<file path="src/rtl/board_io_top.sv">
// Board I/O wrapper: synchronizes and debounces buttons/switches, toggles one LED per
// button press, and reports each press as an 8N1 ASCII byte on UART_TX.
module board_io_top #(
  parameter int unsigned CLKS_PER_BIT    = 868,
  parameter int unsigned DEBOUNCE_CYCLES = 128
) (
  input  logic       CLK100MHZ,
  input  logic       nrst,
  input  logic [3:0] btn_in,
  input  logic [2:0] switch_in,
  output logic [3:0] LED_out,
  output logic       UART_TX
);

  localparam int unsigned DW = $clog2(DEBOUNCE_CYCLES + 1);
  localparam int unsigned BW = $clog2(CLKS_PER_BIT + 1);

  typedef enum logic [1:0] {IDLE, START, DATA, STOP} tx_state_t;

  logic [3:0]    btn_s1, btn_s2;
  logic [2:0]    sw_s1, sw_s2;
  logic [3:0]    deb;
  logic [DW-1:0] deb_cnt [4];
  logic [3:0]    rise;
  logic [3:0]    pending;
  logic          sel_valid;
  logic [1:0]    sel_idx;
  logic [3:0]    sel_mask;
  logic          found;
  tx_state_t     state;
  logic [BW-1:0] baud_cnt;
  logic [2:0]    bit_idx;
  logic [7:0]    shreg;

  always_ff @(posedge CLK100MHZ or posedge nrst) begin
    if (nrst) begin
      btn_s1 <= '0;
      btn_s2 <= '0;
      sw_s1  <= '0;
      sw_s2  <= '0;
    end else begin
      btn_s1 <= btn_in;
      btn_s2 <= btn_s1;
      sw_s1  <= switch_in;
      sw_s2  <= sw_s1;
    end
  end

  // A press is recognised in the same cycle the debounced level is updated to 1.
  always_comb begin
    for (int unsigned i = 0; i < 4; i++)
      rise[i] = btn_s2[i] & ~deb[i] & (deb_cnt[i] == DW'(DEBOUNCE_CYCLES - 1));
  end

  always_ff @(posedge CLK100MHZ or posedge nrst) begin
    if (nrst) begin
      deb <= '0;
      for (int unsigned i = 0; i < 4; i++) deb_cnt[i] <= '0;
    end else begin
      for (int unsigned i = 0; i < 4; i++) begin
        if (btn_s2[i] == deb[i]) begin
          deb_cnt[i] <= '0;
        end else if (deb_cnt[i] == DW'(DEBOUNCE_CYCLES - 1)) begin
          deb[i]     <= btn_s2[i];
          deb_cnt[i] <= '0;
        end else begin
          deb_cnt[i] <= deb_cnt[i] + 1'b1;
        end
      end
    end
  end

  always_comb begin
    found   = 1'b0;
    sel_idx = '0;
    for (int unsigned i = 0; i < 4; i++) begin
      if (pending[i] && !found) begin
        found   = 1'b1;
        sel_idx = i[1:0];
      end
    end
    sel_valid = (state == IDLE) && found;
    sel_mask  = sel_valid ? (4'b0001 << sel_idx) : '0;
  end

  always_ff @(posedge CLK100MHZ or posedge nrst) begin
    if (nrst) begin
      LED_out <= '0;
      pending <= '0;
    end else begin
      LED_out <= LED_out ^ rise;
      pending <= (pending & ~sel_mask) | rise;
    end
  end

  always_ff @(posedge CLK100MHZ or posedge nrst) begin
    if (nrst) begin
      state    <= IDLE;
      baud_cnt <= '0;
      bit_idx  <= '0;
      shreg    <= '0;
      UART_TX  <= 1'b1;
    end else begin
      case (state)
        IDLE: begin
          UART_TX  <= 1'b1;
          baud_cnt <= '0;
          if (sel_valid) begin
            shreg   <= 8'h30 + {3'b000, sw_s2, sel_idx};
            UART_TX <= 1'b0;
            state   <= START;
          end
        end
        START: begin
          if (baud_cnt == BW'(CLKS_PER_BIT - 1)) begin
            baud_cnt <= '0;
            bit_idx  <= '0;
            UART_TX  <= shreg[0];
            state    <= DATA;
          end else begin
            baud_cnt <= baud_cnt + 1'b1;
          end
        end
        DATA: begin
          if (baud_cnt == BW'(CLKS_PER_BIT - 1)) begin
            baud_cnt <= '0;
            if (bit_idx == 3'd7) begin
              UART_TX <= 1'b1;
              state   <= STOP;
            end else begin
              bit_idx <= bit_idx + 1'b1;
              shreg   <= {1'b0, shreg[7:1]};
              UART_TX <= shreg[1];
            end
          end else begin
            baud_cnt <= baud_cnt + 1'b1;
          end
        end
        STOP: begin
          if (baud_cnt == BW'(CLKS_PER_BIT - 1)) begin
            baud_cnt <= '0;
            state    <= IDLE;
          end else begin
            baud_cnt <= baud_cnt + 1'b1;
          end
        end
        default: state <= IDLE;
      endcase
    end
  end

endmodule

</file>
<file path="config.mk">
export PLATFORM = asap7
export DESIGN_NAME = board_io_top
export DESIGN_NICKNAME = d
export VERILOG_FILES = /design/src/rtl/board_io_top.sv
export SDC_FILE = /design/constraint.sdc
export NUM_CORES = 1
export LEC_CHECK = 0
export ABC_CLOCK_PERIOD_IN_PS = 200
export BUFFER_PORTS_ARGS = -buffer_cell BUFx4_ASAP7_75t_R
export CORE_MARGIN = 3
export CORE_UTILIZATION = 55
export CORNER = BC
export CTS_BUF_LIST = BUFx4_ASAP7_75t_R BUFx8_ASAP7_75t_R BUFx16f_ASAP7_75t_R
export DETAILED_ROUTE_END_ITERATION = 16
export PLACE_DENSITY = 0.85
export SETUP_SLACK_MARGIN = 30.0
export SYNTH_ARGS = -nofsm -noshare
export SYNTH_HDL_FRONTEND = slang
export SYNTH_SLANG_ARGS = --single-unit
</file>
<file path="constraint.sdc">
# times in ps, capacitances in fF
create_clock -name CLK100MHZ -period 200 [get_ports CLK100MHZ]
set_input_delay 0 -clock CLK100MHZ [delete_from_list [all_inputs] [get_ports CLK100MHZ]]
set_output_delay 0 -clock CLK100MHZ [all_outputs]
set_load 3 [all_outputs]
</file>
# Word level (Yosys, flattened, before mapping)
# Cells that the tools add are included.
# totals
mem_bits_ro	0
latch_bits	0
elab_cells	123
n_memories	0
input_bits	9
ram_bits	0
out_inout_bits	5
regBits	82
# op_classes
reduce_logical	20
add_sub_neg	7
bitwise	20
mux	37
n_mul	0
n_lt_le_gt_ge	0
eq_ne	19
n_div	0
shifts	1
# ops
operator	n
$mux W8	11
$add A8 B1 Y8 const B	4
$eq A8 B7 Y1 const B	4
$pmux W10 S2	1
$pmux W8 S2	1
$mux W2	7
$ne A2 B2 Y1 const B	6
$add A10 B1 Y10 const B	1
$eq A10 B10 Y1 const B	1
$mux W10	1
$mux W1	9
$mux W3	3
$and A1 B1 Y1	8
$not A1 Y1	8
$pmux W2 S4	1
$reduce_and A2 Y1	4
$reduce_and A4 Y1	2
$add A6 B5 Y7 const A	1
$pmux W3 S2	1
$reduce_and A5 Y1	1
$and A4 B4 Y4	1
$eq A1 B1 Y1	4
$eq A2 B2 Y1 const B	2
$logic_and A1 B1 Y1	4
other kinds (15)	18

# Logic depth before layout (Yosys ltp)
# logic_depth
ltp_word	15
depth_mapped	7

# Worst setup path after synthesis
# No wires, ideal clock.
# synth_path
kind	reg2reg
start	register deb_cnt[0] (netlist bit)
end	register pending[3]
synth_period_minus_slack_ps	198.5
setup_ps	15.2
path_slack_ps	1.5
stages_incl_launch_ff	6
n_path_buf	0
t_arrival_ps	183.4
cell_sequence	DFFASRHQNx1 > OR4x1 > OR3x2 > OR2x2 > OR4x1 > NAND2x1
# synth_via
elab_chain_cells	3
# synth_lines
element	line	rtl
from (decl)	23	logic [DW-1:0] deb_cnt [4];
from (signal, indexed assignment)	67	deb_cnt[i] <= deb_cnt[i] + 1'b1;
$eq A8 B7 Y1	52	rise[i] = btn_s2[i] & ~deb[i] & (deb_cnt[i] == DW'(DEBOUNCE_CYCLES - 1));
$and A1 B1 Y1	52	
$or A4 B4 Y4	92	pending <= (pending & ~sel_mask) | rise;
to (signal assigned)	92	
to (decl)	25	logic [3:0] pending;
# No other way between the ends.
# A chain may end at the register's enable or synchronous reset.

# Final worst setup path
# layout_path
start	register state[1]
end	register shreg[3]
# layout_via
elab_chain_cells	4
word_cells_on_any_way	9
# layout_lines
element	line	rtl
from (decl)	30	tx_state_t state;
from (signal assigned)	98	state <= IDLE;
from (signal assigned)	111	state <= START;
from (signal assigned)	119	state <= DATA;
$logic_not A2 Y1	82, 104	
$logic_and A1 B1 Y1	82	sel_valid = (state == IDLE) && found;
$ne A2 B2 Y1 (no source line)	--	
$reduce_and A4 Y1 (no source line)	--	
to (signal assigned)	109	shreg <= 8'h30 + {3'b000, sw_s2, sel_idx};
to (signal assigned)	132	shreg <= {1'b0, shreg[7:1]};
to (decl)	33	logic [7:0] shreg;
# Parallel ways exist; a longest one is shown, timed or not.

==> summary.md <==
| Metric | Value |
|---|---|
| Hold wc startpoint | `btn_in[2]` |
| FP Rows | `35` |
| Global Route Usage Sum | `4.67%` |
| DRC Markers | `0` |
| Max Buffers Root-to-Sink | `2` |
| Maximum clock frequency | `5.51 GHz` |
| Worst slew margin | `63.7%` |
| # IOs | `14` |
| Pwr Density | `12000 nW/um^2` |
| Synth unique cells | `31` |
| Adder-Cell Fraction of Synth Area | `0%` |
| Synth area leaders | `DFFASRHQNx1, AND3x1, NAND2x1` |
| Max cap viols | `0` |
| Slew @ Worst Pin | `116 ps` |
| Final Slew Violations | `0` |
| Vias per cell | `6.32` |
| Int Pwr | `0.000564 W` |
| Die width | `15.8 um` |
| Final Util | `76.1%` |
| RR Startpoint | `state[1]` |
| Ys flop type | `DFFASRHQNx1` |
| Worst Hold Class | `input pin to register` |
| Final Hold Vio Count | `0` |
| WL per Instance | `1.70 um` |
| Largest net degree at the start of global routing | `36` |
| Flop pwr share | `46.1%` |
| Clock Pin Slew Worst Setup and Hold Paths | `20 ps` |
| Combinational share of power | `11.3%` |
| Share of layout cells above drive strength 1 | `37.3%` |
| Area grow syn2layout | `32.7%` |
| CTS buffer count | `9` |
| CP required | `235 ps` |
| Core area | `92.4 sq um` |
| CP Launch Point | `state[1]` |
| Setup tns final | `0 ps` |
| XOR/XNOR Fraction of Synth Area | `4.93%` |
| Worst Skew | `3.36 ps` |
| Simple-gate share of the synthesized area | `24.2%` |
| Starting Density | `57.3%` |
| Yosys top cell by area | `DFFASRHQNx1` |
| FILL cells | `356` |
| Post-synthesis compound-gate area fraction | `8.92%` |
| Peak supply drop | `6170 uV` |
| Ys Warns | `1` |
| Root buf cell | `BUFx4` |
| Routability Congestion | `0.543` |
| Final setup viols | `0` |
| Sink Count | `81` |
| Port bufs | `13` |
| Sw Share | `33.2%` |
| CTS tree | `done` |
| First-pass GRT wire length | `1.56 mm` |
| Final net count | `537` |
| RSZ-0062 raised after global routing | `yes` |
| Largest family of logic cells by synthesized area | `simple AND/OR/NAND/NOR gates` |
| Switch Pwr | `0.000281 W` |
| Startpoint types | `register` |
| Status | `complete, no violations` |
| Post-Synthesis Cells | `323` |
| Grt ovf | `0` |
| DRT iter0 DRCs | `155` |
| Detail Route Antenna Nets | `0` |
| Mapped cell area | `53.0 sq um` |
| H-tree Lvls | `3` |
| CP arrival | `216 ps` |
| Ant. Diodes | `0` |
| First-pass DRT Iterations | `4` |
| Die height | `15.8 um` |
| Via count | `3813` |
| Clock latency on the worst-skew pair | `48 ps` |
| Period utilization | `90.7%` |
| Vias in the first global route | `3377` |
| Sequential cell area fraction in the yosys report | `58.0%` |
| Avg Cell Area, Syn | `0.164 sq um` |
| Routed WL | `1.03 mm` |
| Clock power share | `42.6%` |
| Die ar. | `250 sq um` |
| Detailed placement HPWL | `607 um` |
| Leakage | `39.7 nW` |
| Synth top area share | `58.0%` |
| Most frequent cells in the layout | `DFFASRHQNx1, TIEHIx1, BUFx3` |
| Number of synthesized register bits | `81` |
| Crit. End Element | `register` |
| Asr flop ratio synth | `100%` |
| Minimum clock period after layout | `181 ps` |
| Setup CP Type | `register to register` |
| Crit-path max FO | `7` |
timing repair:
item | CTS | global route
hold buffers | 30 | 0
gates resized for setup | 7 | 4
hold endpoints to repair | 40 | 0
endpoints found under the setup margin | 26 | 27
pin swaps | 19 | 19
setup buffers | 26 | 24
layout make-up:
cell class | count | area [sq um] | share of cell area [%]
Inverter | 37 | 1.63 | 2.32
Tap cell | 70 | 2.04 | 2.90
Clock buffer | 10 | 1.02 | 1.45
Tie cell | 81 | 3.54 | 5.04
Clock inverter | 6 | 0.496 | 0.705
Sequential cell | 81 | 30.7 | 43.7
Timing Repair Buffer | 119 | 10.5 | 15.0
Multi-Input combinational cell | 199 | 20.3 | 28.9
Yosys cell counts, types with 4 or more instances:
library cell	number
NOR2x1	10
OR4x1	7
AOI22x1	4
NAND2x1	30
DFFASRHQNx1	81
OR2x2	12
XOR2x2	9
AO21x1	13
XNOR2x2	4
INVx1	37
OA21x2	11
OA211x2	4
AND4x1	6
AND3x1	37
OAI21x1	7
AND2x2	14
OR3x1	15
path summary, 6_finish.rpt:
| kind | to | slack, ps | cells after the start |
|---|---|---|---|
| max in group asynchronous | LED_out[0] | 125 | 5 |
| min in group asynchronous | pending[2] | 3 | 4 |
| min | btn_s1[2] | 2 | 5 |
| min reg2reg | btn_s2[3] | 29 | 1 |
| max | shreg[3] | 19 | 5 |
| max reg2reg | shreg[3] | 19 | 5 |
flip-flops by register name, indices dropped and copies added (netlist names), 2 cells and up:
register	flops
bit_idx	3
sw_s2	3
btn_s2	4
sw_s1	3
pending	4
btn_s1	4
state	2
shreg	7
baud_cnt	10
deb	4
deb_cnt	32
LED_out	4
power groups by stage:
| stage | Sequential, W | Combinational (W) | Clock [W] |
|---|---|---|---|
| after floorplan | 0.000405 | 0.0000505 | 0 |
| after global placement | 0.000401 | 0.0000749 | 0 |
| after detailed placement | 0.000401 | 0.0000762 | 0 |
| after CTS | 0.000389 | 0.0000913 | 0.000362 |
| after global routing | 0.000390 | 0.000100 | 0.000378 |
| final | 0.000389 | 0.0000954 | 0.000360 |
routing by layer:
metal,vias up,global-route usage [%],wire [um]
M6,0,0,0
M5,0,1.22,23
M4,23,1.88,109
M1,1406,-,-
M2,2119,9.47,323
M7,-,0,0
M3,265,10.0,568
cells by family after synthesis:
group                     count (synthesis)
other                                     1
DFF                                      81
buffers and inverters                    42
xor gates and xnor gates                 16
and+or+nand+nor                         139
AOI/OAI and AO/OA                        44
worst max-delay path, stage by stage, from the launching register on:
cell         delay [ps]
DFFASRHQNx1          58
NAND2x2               9
OR4x1                30
OA21x2               24
NAND3x2              23
AO32x1               24
stage by stage:
stage / area [sq um] / worst slack, ps / power [W] / instances / hold WS, ps
finish: 70.3 / 18.6 / 0.000845 / 603 / 2.28
global route: 70.3 / 15.5 / 0.000868 / 603 / 0.610
CTS: 68.0 / 19.4 / 0.000843 / 579 / 0.512
detailed placement: 61.7 / 13.8 / 0.000477 / 507 / 6.37
global placement: 61.7 / 16.2 / 0.000476 / 507 / 6.32
floorplan: 56.6 / 2.66 / 0.000456 / 403 / -9.97
(Power assumes the default switching activity.)
